## src/rtl/fetch_stage.sv

```systemverilog
// Instruction-fetch front end: issues imem requests for pcF, fills the decode register,
// absorbs decode stalls with a one-entry skid buffer and squashes on decode flushes.
module fetch_stage #(
    parameter int              WIDTH = 32,
    parameter logic [WIDTH-1:0] NOP  = '0
) (
    input  logic             clk,
    input  logic             clr_n,
    input  logic [WIDTH-1:0] pcF,
    input  logic             stallD,
    input  logic             flushD,
    output logic             imem_req,
    output logic [WIDTH-1:0] imem_addr,
    input  logic             imem_ack,
    input  logic [WIDTH-1:0] imem_rdata,
    output logic [WIDTH-1:0] pcplus4F,
    output logic             stallF,
    output logic [WIDTH-1:0] instrD,
    output logic [WIDTH-1:0] pcplus4D,
    output logic             validD
);

    localparam logic [1:0] RUN  = 2'd0;
    localparam logic [1:0] HOLD = 2'd1;
    localparam logic [1:0] DROP = 2'd2;

    logic [1:0]       state_q, state_d;
    logic [WIDTH-1:0] instr_q, instr_d;
    logic [WIDTH-1:0] pc4_q, pc4_d;
    logic             valid_q, valid_d;
    logic [WIDTH-1:0] bufInstr_q, bufInstr_d;
    logic [WIDTH-1:0] bufPc4_q, bufPc4_d;
    logic [WIDTH-1:0] reqAddr_q, reqAddr_d;

    assign pcplus4F = pcF + WIDTH'(4);
    assign instrD   = instr_q;
    assign pcplus4D = pc4_q;
    assign validD   = valid_q;

    // DROP keeps presenting the abandoned address so the memory contract holds across a flush
    assign imem_req  = clr_n && (state_q == RUN || state_q == DROP);
    assign imem_addr = (state_q == DROP) ? reqAddr_q : pcF;

    always_comb begin
        stallF = 1'b1;
        if (clr_n) begin
            if (flushD)
                stallF = 1'b0;
            else if (state_q == RUN && imem_ack)
                stallF = 1'b0;
        end
    end

    always_comb begin
        state_d    = state_q;
        instr_d    = instr_q;
        pc4_d      = pc4_q;
        valid_d    = valid_q;
        bufInstr_d = bufInstr_q;
        bufPc4_d   = bufPc4_q;
        reqAddr_d  = reqAddr_q;

        unique case (state_q)
            RUN: begin
                if (flushD) begin
                    instr_d = NOP;
                    pc4_d   = '0;
                    valid_d = 1'b0;
                    if (!imem_ack) begin
                        reqAddr_d = pcF;
                        state_d   = DROP;
                    end
                end else if (imem_ack) begin
                    if (stallD) begin
                        bufInstr_d = imem_rdata;
                        bufPc4_d   = pcplus4F;
                        state_d    = HOLD;
                    end else begin
                        instr_d = imem_rdata;
                        pc4_d   = pcplus4F;
                        valid_d = 1'b1;
                    end
                end else if (!stallD) begin
                    instr_d = NOP;
                    pc4_d   = '0;
                    valid_d = 1'b0;
                end
            end
            HOLD: begin
                if (flushD) begin
                    instr_d    = NOP;
                    pc4_d      = '0;
                    valid_d    = 1'b0;
                    bufInstr_d = '0;
                    bufPc4_d   = '0;
                    state_d    = RUN;
                end else if (!stallD) begin
                    instr_d = bufInstr_q;
                    pc4_d   = bufPc4_q;
                    valid_d = 1'b1;
                    state_d = RUN;
                end
            end
            DROP: begin
                if (flushD || !stallD) begin
                    instr_d = NOP;
                    pc4_d   = '0;
                    valid_d = 1'b0;
                end
                if (imem_ack)
                    state_d = RUN;
            end
            default: state_d = RUN;
        endcase
    end

    always_ff @(posedge clk) begin
        if (!clr_n) begin
            state_q    <= RUN;
            instr_q    <= NOP;
            pc4_q      <= '0;
            valid_q    <= 1'b0;
            bufInstr_q <= '0;
            bufPc4_q   <= '0;
            reqAddr_q  <= '0;
        end else begin
            state_q    <= state_d;
            instr_q    <= instr_d;
            pc4_q      <= pc4_d;
            valid_q    <= valid_d;
            bufInstr_q <= bufInstr_d;
            bufPc4_q   <= bufPc4_d;
            reqAddr_q  <= reqAddr_d;
        end
    end

endmodule
```

## config.mk

```make
export PLATFORM = ihp-sg13g2
export DESIGN_NAME = fetch_stage
export DESIGN_NICKNAME = d
export VERILOG_FILES = /design/src/rtl/fetch_stage.sv
export SDC_FILE = /design/constraint.sdc
export NUM_CORES = 1
export LEC_CHECK = 0
export BUFFER_PORTS_ARGS = -buffer_cell sg13g2_buf_2
export CORE_ASPECT_RATIO = 2
export CORE_MARGIN = 35
export CORE_UTILIZATION = 51
export CTS_BUF_LIST = sg13g2_buf_2
export DETAILED_ROUTE_END_ITERATION = 12
export GPL_TIMING_DRIVEN = 0
export PLACE_DENSITY = 0.79
export SLEW_MARGIN = 20
export SYNTH_ARGS = -nofsm -noshare
export SYNTH_HDL_FRONTEND = slang
export SYNTH_SLANG_ARGS = --single-unit
```

## constraint.sdc

```tcl
create_clock -name clk -period 1.35 [get_ports clk]
set_clock_uncertainty 0.2 [all_clocks]
set_input_delay 0.135 -clock clk [delete_from_list [all_inputs] [get_ports clk]]
set_output_delay 0.135 -clock clk [all_outputs]
set_load 0.01 [all_outputs]
```

# [Word level (Yosys, flattened, before mapping)]
# Index checks and enable logic that the tools add are counted.
[totals] regBits=163 wordCells=78 inputBits=69 out_inout_bits=131
[classes] eq_ne=14 bitwise_logic=1 reduce_logical=13 addsub=1 n_mux=42
[op_table] cell="$mux W32" count=20
[op_table] cell="$pmux W32 S3" count=2
[op_table] cell="$pmux W32 S2" count=2
[op_table] cell="$add A32 B3 Y32 const B" count=1
[op_table] cell="$ne A3 B3 Y1 const B" count=5
[op_table] cell="$mux W2" count=7
[op_table] cell="$ne A2 B2 Y1 const B" count=5
[op_table] cell="$reduce_and A5 Y1" count=2
[op_table] cell="$mux W1" count=9
[op_table] cell="$pmux W2 S3" count=1
[op_table] cell="$reduce_and A3 Y1" count=2
[op_table] cell="$ne A4 B4 Y1 const B" count=1
[op_table] cell="$reduce_and A4 Y1" count=1
[op_table] cell="$pmux W1 S3" count=1
[op_table] cell="$reduce_bool A3 Y1" count=1
[op_table] cell="$eq A2 B1 Y1 const B" count=1
[op_table] cell="$eq A2 B2 Y1 const B" count=1
[op_table] cell="$logic_and A1 B1 Y1" count=2
[op_table] cell="$logic_not A2 Y1" count=1
[op_table] cell="$logic_or A1 B1 Y1" count=2
[op_table] cell="$ne A2 B1 Y1 const B" count=1
[op_table] cell="$reduce_bool A2 Y1" count=1
[op_table] cell="$logic_not A1 Y1" count=1
[op_table] cell="$not A1 Y1" count=1

# [Logic depth before layout (Yosys ltp)]
# Gate-level depths: netlist of the first run.
[depth] ltp_word=5 ltp_mapped=9 mapped_depth_nobuf=5

# [Worst setup path after synthesis of the first run]
# OpenSTA, ideal clock, no wires.
[synth_timing] path_type="input to register" start="input port pcF[4]" end="register bufPc4_q[30]" setup_time_ns=0.118 stages=8 t_arrival_ns=1.141 required_time_ns=1.032 setup_slack_ns=-0.108 n_path_buf=3 path_cell_list="buf_8 and4_1 buf_8 and4_1 buf_8 nand4_1 xnor2_1 a21o_1"
[synth_via] elab_chain_len=5
[synth_rtl] item="from (decl)" line="9" source="input logic [WIDTH-1:0] pcF,"
[synth_rtl] item="$add A32 B3 Y32" line="35" source="assign pcplus4F = pcF + WIDTH'(4);"
[synth_rtl] item="via pcplus4F[30]" line="16" source="output logic [WIDTH-1:0] pcplus4F,"
[synth_rtl] item="$mux W32" line="74" source="if (stallD) begin"
[synth_rtl] item="$mux W32" line="73" source="end else if (imem_ack) begin"
[synth_rtl] item="$mux W32" line="65" source="if (flushD) begin"
[synth_rtl] item="$pmux W32 S2" line="63" source="unique case (state_q)"
[synth_rtl] item="to (signal assigned)" line="132" source="bufPc4_q <= bufPc4_d;"
[synth_rtl] item="to (decl)" line="32" source="logic [WIDTH-1:0] bufPc4_q, bufPc4_d;"
# The timed path passes the listed nets, and every way through them passes these cells. The select of a mux whose other input is x is not followed.
# A chain may end at the register's enable or synchronous reset.

# [Worst setup path in the final report of the first run]
[layout_timing] start="register state_q[0]" end="register pc4_q[28] (netlist: pcplus4D[28])"
[layout_via] elab_chain_len=3 elab_cells_between_ends=9 classes_between="5 x eq/ne; 1 x mux; 3 x reduce/logical"
[layout_rtl] item="from (decl)" line="27" source="logic [1:0] state_q, state_d;"
[layout_rtl] item="from (signal assigned)" line="127" source="state_q <= state_d;"
[layout_rtl] item="$eq A2 B1 Y1 (tied with other cells)" line="63"
[layout_rtl] item="$ne A3 B3 Y1 (no source line) (tied with other cells)"
[layout_rtl] item="$reduce_and A4 Y1 (no source line)"
[layout_rtl] item="to (signal assigned)" line="129" source="pc4_q <= pc4_d;"
[layout_rtl] item="to (decl)" line="29" source="logic [WIDTH-1:0] pc4_q, pc4_d;"
# Parallel ways exist; a longest one is shown, timed or not.

==> flow_summary_export.csv, run 1 <==
group,metric,value,unit
status,outcome,"finished, violations left",
status,violations,"max-fanout violations, negative setup slack",
detailed_routing,drt_iter0_drc,1361,
cts,clock_sinks,163,
finish,area_growth,65.0,%
global_routing,grt_overflow,0,
critical_path,path_class,"register to register",
timing,grt_setup_unrepaired,"yes",
power_and_ir_drop,powerDensity,423,nW/µm²
place,dp_hpwl,35900,µm
finish,design_area,25800,µm²
place,detailed_place.area,19000,µm²
critical_path,path_common_cell,"buf_16",
synth,ys_seq_elements,163,
worst_hold_path,worstHoldPathType,"input port to register",
finish,seq_area,7990,µm²
timing,report.final.slew_viol_count,0,
floorplan,tap_cells,0,
finish,final_nets,1682,
critical_path,critPathBufInv,9,
detailed_routing,wirelength,60200,µm
synth,ys.flop_type,"dfrbpq_1",
detailed_routing,viasPerCell,6.65,
critical_path,required,1.47,ns
timing,hold_slack,0.0388,ns
finish,fillCellCount,834,
timing,fin_ws,-0.542,ns
place,place_congestion,0.540,
floorplan,die_h,318,µm
finish,finalNonFillerCells,1614,
cts,clk_latency,0.50,ns
detailed_routing,drc,0,
synth,yosysWarnings,1,
cts,htree_num_levels,5,
timing,post-route-period-util,140,%
timing,setup_viol,218,
floorplan,initial_core_util,52.4,%
critical_path,ff2ff_setup_slack,-0.54,ns
floorplan,core,29800,µm²
global_routing,grt_pass1_wl,77600,µm
critical_path,slowest_delay,0.21,ns
critical_path,path_cells,"buf_8 > buf_16 > buf_1 > buf_8 > buf_16 > xor2_1 > nor3_2 > buf_8 > buf_16 > buf_16 > buf_16 > nand4_1 > mux2_2 > o21ai_1",
floorplan,die_area,61500,µm²
global_routing,grt_pass1_vias,9432,
critical_path,critPathTopFamily,"buffers and inverters",
global_routing,grt_max_degree,17,
timing,final.setup.tns,-62.92,ns
timing,finalHoldViolCount,0,
synth,syn_inst,894,
finish,layout_commonest_cell,"buf_2",
critical_path,arrival,2.01,ns
power_and_ir_drop,irDropWorstVdd,0.0153,V
finish,multi_input_area,6830,µm²
floorplan,die_x,194,µm
synth,synth-seq-area-share,51.1,%
detailed_routing,wl_per_cell,37.3,µm
finish,drive_above_1_share,31.7,%
cts,cts_buffers,49,
place,io_buffers,181,
detailed_routing,vias,10700,
timing,drv_fanout,1,
timing,max_slew_margin,89.3,%
floorplan,row_count,64,
global_routing,grt_usage,11.5,%
critical_path,crit_path_top_delay_cell,"dfrbpq_2",
cts,clockBufferDepth,3,
flow_run,max_cap_violations,0,
power_and_ir_drop,leakagePower,562,nW
global_routing,antenna_found_initial,0,
cts,clkTransAtPathRegs,0.08,ns
critical_path,start_kind,"register",
floorplan,ios,200,
cts,cts_tree,"done",
finish,diodes,0,
synth,synth_area_per_cell,17.5,µm²
timing,max_freq,529,MHz
detailed_routing,drtPass1Iterations,8,
detailed_routing,drtAntennaViolNets,0,
synth,synth.cell_area,15600,µm²
timing,post-route-min-period,1.89,ns
critical_path,endpoint_kind,"register",
critical_path,cp_max_fo,8,
cts,root_buffer,"buf_2",
finish,layout_common_cells,"buf_2, tiehi, dfrbpq_1, buf_1, buf_8",
timing,worst_slew_pin_slew,0.268,ns
synth,yosys.cell_types.count,33,
place,placed_cells,1304,
## state kept, by name, summed over array words and instances (netlist names)
| signal | cells |
|---|---|
| bufInstr_q | 32 |
| bufPc4_q | 32 |
| instrD | 32 |
| pcplus4D | 32 |
| reqAddr_q | 32 |
| state_q | 2 |
| validD | 1 |
## layout make-up
class	count	area share, %
clock buffer	49	1.72
timing repair buffer	519	28.0
tie	163	4.59
multi-input combinational	592	26.5
buffer	91	7.41
sequential	163	31.0
clock inverter	3	0.0633
inverter	34	0.774
## metal layers
layer	GRT usage, %	wire length (µm)
Metal3	15.0	22000
Metal4	1.53	8590
Metal5	0	74
Metal2	31.1	29500
## synthesized netlist by cell type, types with 13 or more instances
| library cell | number | area [µm²] |
|---|---|---|
| a21oi_1 | 27 | 245 |
| buf_1 | 48 | 348 |
| buf_2 | 32 | 290 |
| nand3_1 | 13 | 118 |
| nand2_1 | 36 | 261 |
| dfrbpq_1 | 163 | 7990 |
| a221oi_1 | 42 | 610 |
| nor2_1 | 96 | 697 |
| buf_8 | 13 | 307 |
| a22oi_1 | 60 | 651 |
| o21ai_1 | 62 | 562 |
| nand4_1 | 27 | 294 |
| inv_1 | 34 | 185 |
| nor3_1 | 48 | 435 |
| mux2_1 | 56 | 1020 |
| and2_1 | 51 | 463 |
| xnor2_1 | 20 | 290 |
## worst register-to-register path, stage delays in order, from the launching register on
cell	delay, ns
dfrbpq_2	0.21
buf_8	0.08
buf_16	0.07
buf_1	0.07
buf_8	0.08
buf_16	0.07
xor2_1	0.11
nor3_2	0.15
buf_8	0.14
buf_16	0.08
buf_16	0.07
buf_16	0.07
nand4_1	0.12
mux2_2	0.17
o21ai_1	0.04
## through the flow
step	power (mW)	worst slack [ns]	utilization [%]
after floorplan	7.55	-0.0790	-
after global placement	8.00	-0.302	61.9
after global routing	11.2	-0.591	86.4
after detailed placement	8.08	-0.835	63.6
final	10.9	-0.542	86.4
after CTS	10.5	-0.392	81.5
## where the power goes
part | internal [mW] | switching, mW
combinational | 1.11 | 0.942
sequential | 6.72 | 0.0848
clock | 0.728 | 1.32
total | 8.56 | 2.35
## path summary, 6_finish.rpt
check	start	to	cells past startpoint
min	clr_n	pcplus4D[15]	7
max	state_q[0]	pcplus4D[28]	14
max reg2reg	state_q[0]	pcplus4D[28]	14
min reg2reg	bufPc4_q[20]	bufPc4_q[20]	2
## kinds of logic after synthesis
group	synth area share, %
other	0.0464
AND/OR/NAND/NOR	17.1
buffers and inverters	8.25
AO/OA/AOI/OAI	13.9
flip-flops	51.1
XOR/XNOR	2.60
multiplexers	7.01
## repair_timing
| action | CTS | global route |
|---|---|---|
| setup buffers | 127 | 49 |
| gates resized for setup | 348 | 135 |
| pin swaps | 115 | 86 |
| endpoints found under the hold margin | 157 | 28 |
| hold buffers | 81 | 21 |
| endpoints found under the setup margin | 211 | 218 |
Power figures use the tool's default switching activity.
==> inputs of run 2 (changes only) <==
CELL_PAD_IN_SITES_DETAIL_PLACEMENT = 1   (was not set)
CELL_PAD_IN_SITES_GLOBAL_PLACEMENT = 1   (was not set)
CORE_MARGIN = 20   (was 35)
CORE_UTILIZATION = 41   (was 51)
==> flow_summary_export.csv, run 2 (synthesis results as in run 1) <==
group,metric,value,unit
status,outcome,"finished, violations left",
status,violations,"max-fanout violations, negative setup slack",
worst_hold_path,worstHoldPathType,"input port to register",
power_and_ir_drop,irDropWorstVdd,0.00697,V
floorplan,die_h,316,µm
global_routing,antenna_found_initial,0,
critical_path,ff2ff_setup_slack,-0.64,ns
floorplan,tap_cells,0,
cts,clk_latency,0.50,ns
cts,cts_tree,"done",
timing,setup_viol,219,
critical_path,cp_max_fo,7,
cts,root_buffer,"buf_2",
place,detailed_place.area,19000,µm²
cts,clkTransAtPathRegs,0.09,ns
cts,clock_sinks,163,
critical_path,start_kind,"register",
finish,layout_common_cells,"buf_2, buf_1, tiehi, dfrbpq_1, dlygate4sd3_1",
timing,post-route-min-period,1.99,ns
critical_path,reg2reg_depth,13,
critical_path,arrival,2.16,ns
cts,cts_buffers,49,
global_routing,grt_pass1_vias,9754,
global_routing,use_metal3,16.5,%
detailed_routing,drtPass1Iterations,5,
critical_path,path_class,"register to register",
timing,finalHoldViolCount,0,
place,dp_hpwl,36200,µm
critical_path,required,1.52,ns
flow_run,max_cap_violations,0,
cts,clockBufferDepth,3,
global_routing,grt_overflow,0,
floorplan,ios,200,
detailed_routing,wirelength,71100,µm
finish,drive_above_1_share,33.6,%
floorplan,die_x,178,µm
finish,area_growth,75.0,%
critical_path,r2r-start,"state_q[0]",
floorplan,row_count,72,
place,place_congestion,0.529,
global_routing,grt_usage,13.4,%
timing,drv_fanout,1,
finish,layout_commonest_cell,"buf_2",
global_routing,grt_pass1_wl,81300,µm
critical_path,r2r_end,"pcplus4D[21]",
global_routing,metal4_usage,1.03,%
timing,report.final.slew_viol_count,0,
critical_path,endpoint_kind,"register",
global_routing,grt_max_degree,17,
detailed_routing,viasPerCell,6.72,
finish,design_area,27400,µm²
power_and_ir_drop,leakagePower,729,nW
global_routing,metal2_usage,38.9,%
floorplan,initial_core_util,41.7,%
timing,max_freq,502,MHz
detailed_routing,drc,0,
power_and_ir_drop,powerDensity,413,nW/µm²
timing,post-route-period-util,148,%
place,io_buffers,181,
detailed_routing,vias,11300,
timing,max_slew_margin,88.2,%
timing,final.setup.tns,-77.08,ns
timing,grt_setup_unrepaired,"yes",
critical_path,crit_end,"pcplus4D[21]",
floorplan,die_area,56300,µm²
timing,worst_slew_pin_slew,0.295,ns
detailed_routing,drt_iter0_drc,1199,
finish,post-route-util,73.0,%
critical_path,crit_start,"state_q[0]",
cts,htree_num_levels,5,
finish,diodes,0,
floorplan,core,37500,µm²
finish,final_nets,1744,
global_routing,grt.busiest_layer,"Metal2",
detailed_routing,wl_per_cell,42.4,µm
detailed_routing,drtAntennaViolNets,0,
timing,fin_ws,-0.643,ns
-- run 2: metrics by stage --
step	hold slack (ns)	power [mW]	setup WS (ns)	std cells
after global placement	0.0711	8.00	-0.360	1237
after CTS	-0.277	10.5	-0.430	1573
final	0.0392	11.3	-0.643	1676
after detailed placement	0.0791	8.09	-0.936	1304
after global routing	-0.0324	11.6	-0.679	1676
after floorplan	-0.00356	7.55	-0.0790	1056
-- run 2: worst min path at each step --
stage / slack, ns / end / cells past startpoint / from
2_1_floorplan: -0.004 / state_q[1] / 1 / imem_ack
3_5_place_dp: 0.08 / bufPc4_q[23] / 2 / bufPc4_q[23]
4_1_cts: -0.28 / reqAddr_q[7] / 3 / pcF[7]
3_3_place_gp: 0.07 / bufPc4_q[23] / 2 / bufPc4_q[23]
6_report: 0.04 / pcplus4D[28] / 6 / pcF[27]
5_1_grt: -0.03 / pcplus4D[28] / 6 / pcF[27]
-- run 2: power by group --
| group | total, mW | internal [mW] | switching (mW) |
|---|---|---|---|
| clock | 2.14 | 0.731 | 1.41 |
| combinational | 2.33 | 1.27 | 1.06 |
| sequential | 6.81 | 6.71 | 0.0964 |
| total | 11.3 | 8.71 | 2.57 |
-- run 2: worst max-delay path: stages, from the launching register on --
cell and delay [ns]:
dfrbpq_2 0.22, buf_8 0.08, buf_16 0.07, buf_8 0.07
buf_8 0.07, buf_16 0.07, and2_2 0.09, buf_8 0.08
buf_16 0.07, buf_4 0.11, o21ai_1 0.20, nand4_1 0.26
mux2_1 0.22, o21ai_1 0.06
-- run 2: timing repair --
| action | in CTS | in global routing |
|---|---|---|
| resized for setup | 321 | 221 |
| setup endpoints to repair | 213 | 219 |
| endpoints found under the hold margin | 159 | 47 |
| hold buffers | 86 | 39 |
| pin swaps | 90 | 129 |
| setup buffers | 135 | 72 |
-- run 2: cell type report --
type / count / area (µm²)
Multi-Input combinational cell: 592 / 6970
Clock buffer: 49 / 445
Timing Repair Buffer: 575 / 8440
Clock inverter: 3 / 16.3
Sequential cell: 163 / 7990
Inverter: 34 / 201
Fill cell: 2183 / 10100
Buffer: 97 / 2100
Tie cell: 163 / 1180
-- run 2: per-layer routing --
metal / share of wire, % / wire (µm)
Metal3: 34 / 24000
Metal2: 55 / 38800
Metal5: 0.0028 / 2
Metal4: 12 / 8310
==> inputs of run 3 (changes only) <==
ABC_AREA = 1   (was not set)
CORE_UTILIZATION = 39   (was 41)
PLACE_DENSITY = 0.78   (was 0.79)
==> flow_summary_export.csv, run 3 <==
group,metric,value,unit
finish,drive_above_1_share,42.5,%
critical_path,required,1.01,ns
critical_path,crit_path_top_delay_cell,"nor3_2",
synth,yosysWarnings,1,
synth,synth.cell_area,14500,µm²
power_and_ir_drop,powerDensity,422,nW/µm²
worst_hold_path,worstHoldPathType,"input port to register",
timing,post-route-min-period,2.32,ns
worst_hold_path,hold_depth,6,
detailed_routing,viasPerCell,6.76,
cts,clockBufferDepth,3,
cts,clkTransAtPathRegs,0.08,ns
synth,yosysMostFrequentCell,"a21oi_1",
synth,ys.flop_type,"dfrbpq_1",
critical_path,crit_start,"pcF[3]",
global_routing,grt_max_degree,17,
critical_path,ff2ff_setup_slack,-0.42,ns
critical_path,r2r-start,"state_q[1]",
detailed_routing,wl_metal2,40600,µm
status,outcome,"finished, violations left",
cts,cts_tree,"done",
timing,drv_fanout,1,
critical_path,start_kind,"input port",
detailed_routing,drc,0,
detailed_routing,routed-wl-metal4,10800,µm
finish,fillCellCount,2113,
global_routing,grt_overflow,0,
floorplan,die_h,312,µm
floorplan,die_area,55000,µm²
place,placed_cells,1362,
critical_path,arrival,1.98,ns
detailed_routing,wirelength,75800,µm
timing,finalHoldViolCount,0,
status,violations,"max-fanout violations, negative setup slack",
floorplan,initial_core_util,39.7,%
detailed_routing,drtPass1Iterations,5,
timing,setup_viol,220,
synth,synthTopCellsByCount,"a21oi_1, dfrbpq_1, nand2_1, o21ai_1, buf_1",
detailed_routing,wl_metal3,24400,µm
detailed_routing,vias,11500,
finish,finalNonFillerCells,1695,
cts,htree_num_levels,5,
floorplan,tap_cells,0,
worst_hold_path,hold_start,"pcF[24]",
timing,post-route-period-util,172,%
finish,post-route-util,75.0,%
synth,synth_top_cells_by_area,"dfrbpq_1, a21oi_1, o21ai_1",
global_routing,grt_pass1_vias,10300,
finish,layout_commonest_cell,"buf_2",
global_routing,antenna_found_initial,0,
floorplan,die_x,176,µm
floorplan,core,36500,µm²
finish,layout_common_cells,"buf_2, tiehi, dfrbpq_1, a21oi_2, buf_1",
synth,syn_inst,933,
finish,diodes,0,
place,dp_hpwl,37800,µm
detailed_routing,drtAntennaViolNets,0,
global_routing,grt_pass1_wl,87900,µm
synth,synth-seq-area-share,55.2,%
critical_path,reg2reg_depth,14,
cts,root_buffer,"buf_2",
power_and_ir_drop,irDropWorstVdd,0.00672,V
floorplan,row_count,71,
place,detailed_place.area,17900,µm²
synth,synth_area_per_cell,15.5,µm²
timing,final.setup.tns,-81.90,ns
timing,report.final.slew_viol_count,0,
critical_path,path_cells,"buf_16 > nand2_2 > nor3_2 > nand4_1 > buf_2 > nor3_2 > nand4_1 > buf_4 > nor3_2 > nand4_1 > buf_2 > nor3_2 > xor2_1 > buf_4 > buf_8",
cts,clock_sinks,163,
place,io_buffers,193,
floorplan,ios,200,
power_and_ir_drop,p_total,11.5,mW
synth,ys_seq_elements,163,
critical_path,cp_max_fo,4,
cts,cts_buffers,49,
synth,yosys.cell_types.count,24,
critical_path,r2r_end,"bufInstr_q[18]",
detailed_routing,drt_iter0_drc,1314,
critical_path,slowest_delay,0.19,ns
finish,design_area,27300,µm²
timing,fin_ws,-0.968,ns
finish,area_growth,89.1,%
timing,worst_slew_pin_slew,0.309,ns
critical_path,path_class,"input port to output port",
synth,yosysTopAreaCell,"dfrbpq_1",
detailed_routing,wl_per_cell,44.7,µm
critical_path,path_common_cell,"nor3_2",
finish,final_nets,1763,
cts,clk_latency,0.49,ns
place,place_congestion,0.553,
synth,synth_top_area_share,55.2,%
power_and_ir_drop,leakagePower,677,nW
timing,max_slew_margin,87.7,%
timing,grt_setup_unrepaired,"yes",
global_routing,grt_usage,14.8,%
worst_hold_path,whs_endpoint,"pcplus4D[25]",
timing,max_freq,431,MHz
critical_path,endpoint_kind,"output port",
flow_run,max_cap_violations,0,
==> run 3: cell count changes after synthesis, moves of 13 or more <==
cell      previous run  this run
nor3_1              48         2
nor2_1              96        66
buf_2               32         0
buf_1               48        82
inv_1               34        59
o21ai_1             62       116
a22oi_1             60        36
a221oi_1            42         1
a21oi_1             27       215
nand2_1             36       139
and2_1              51         2
mux2_1              56         0
nand4_1             27         4
buf_8               13         0
==> run 3: final cells by class <==
type                       instances  area, µm²  share of cell area, %
sequential                       163       7990                   29.2
multi-input combinational        627       6680                   24.4
clock inverter                     3       16.3                 0.0597
buffer                            69       1620                   5.94
inverter                          59        381                   1.39
tie                              163       1180                   4.33
timing repair buffer             562       9020                   33.0
clock buffer                      49        445                   1.63
==> run 3: stage by stage <==
step | worst slack [ns] | hold slack [ns]
finish | -0.968 | 0.0107
global route | -1.04 | -0.0254
CTS | -0.827 | -0.00506
detailed placement | -1.35 | 0.0784
global placement | -1.29 | 0.0760
floorplan | -0.749 | 0.0455
==> run 3: report_power, final <==
part | internal [mW] | total [mW] | switching, mW
Sequential | 6.74 | 6.85 | 0.111
Clock | 0.732 | 2.24 | 1.51
Combinational | 1.23 | 2.44 | 1.21
Total | 8.70 | 11.5 | 2.83
==> run 3: worst max-delay path by stage <==
| stage | end | cells past startpoint |
|---|---|---|
| after CTS | pcplus4F[30] | 14 |
| after global placement | pcplus4D[30] | 13 |
| after detailed placement | bufPc4_q[30] | 13 |
| final | pcplus4F[30] | 15 |
| after floorplan | pcplus4D[30] | 12 |
| after global routing | pcplus4F[30] | 15 |
==> run 3: critical path: cells and delay by family <==
family	cells	cell delay, ns
simple gates	8	1.00
xor+xnor	1	0.18
buf+inv	6	0.67
==> run 3: logic make-up (layout without fill, tap and decap cells) <==
family,count (synthesis),count (layout),share of synthesized area [%]
other,1,163,0.0502
xor gates and xnor gates,16,16,1.61
and+or+nand+nor,240,240,12.8
AOI/OAI and AO/OA,371,371,23.9
buffers and inverters,142,742,6.44
DFF,163,163,55.2
==> run 3: repair_timing <==
item                       4_1_cts  5_1_grt
hold buffers                    74       24
pin swaps                       83      125
gates resized for setup        503      334
hold endpoints to repair       150       48
setup buffers                  211       93
setup endpoints to repair      218      225
==> run 3: routing by layer <==
layer   global-route usage [%]  vias to the layer above  part of all wire, %
Metal1                       -                     4652                    -
Metal3                    17.5                      991                   32
Metal4                    2.89                       17                   14
Metal2                    42.2                     5790                   54
Metal5                       0                        -                0.082
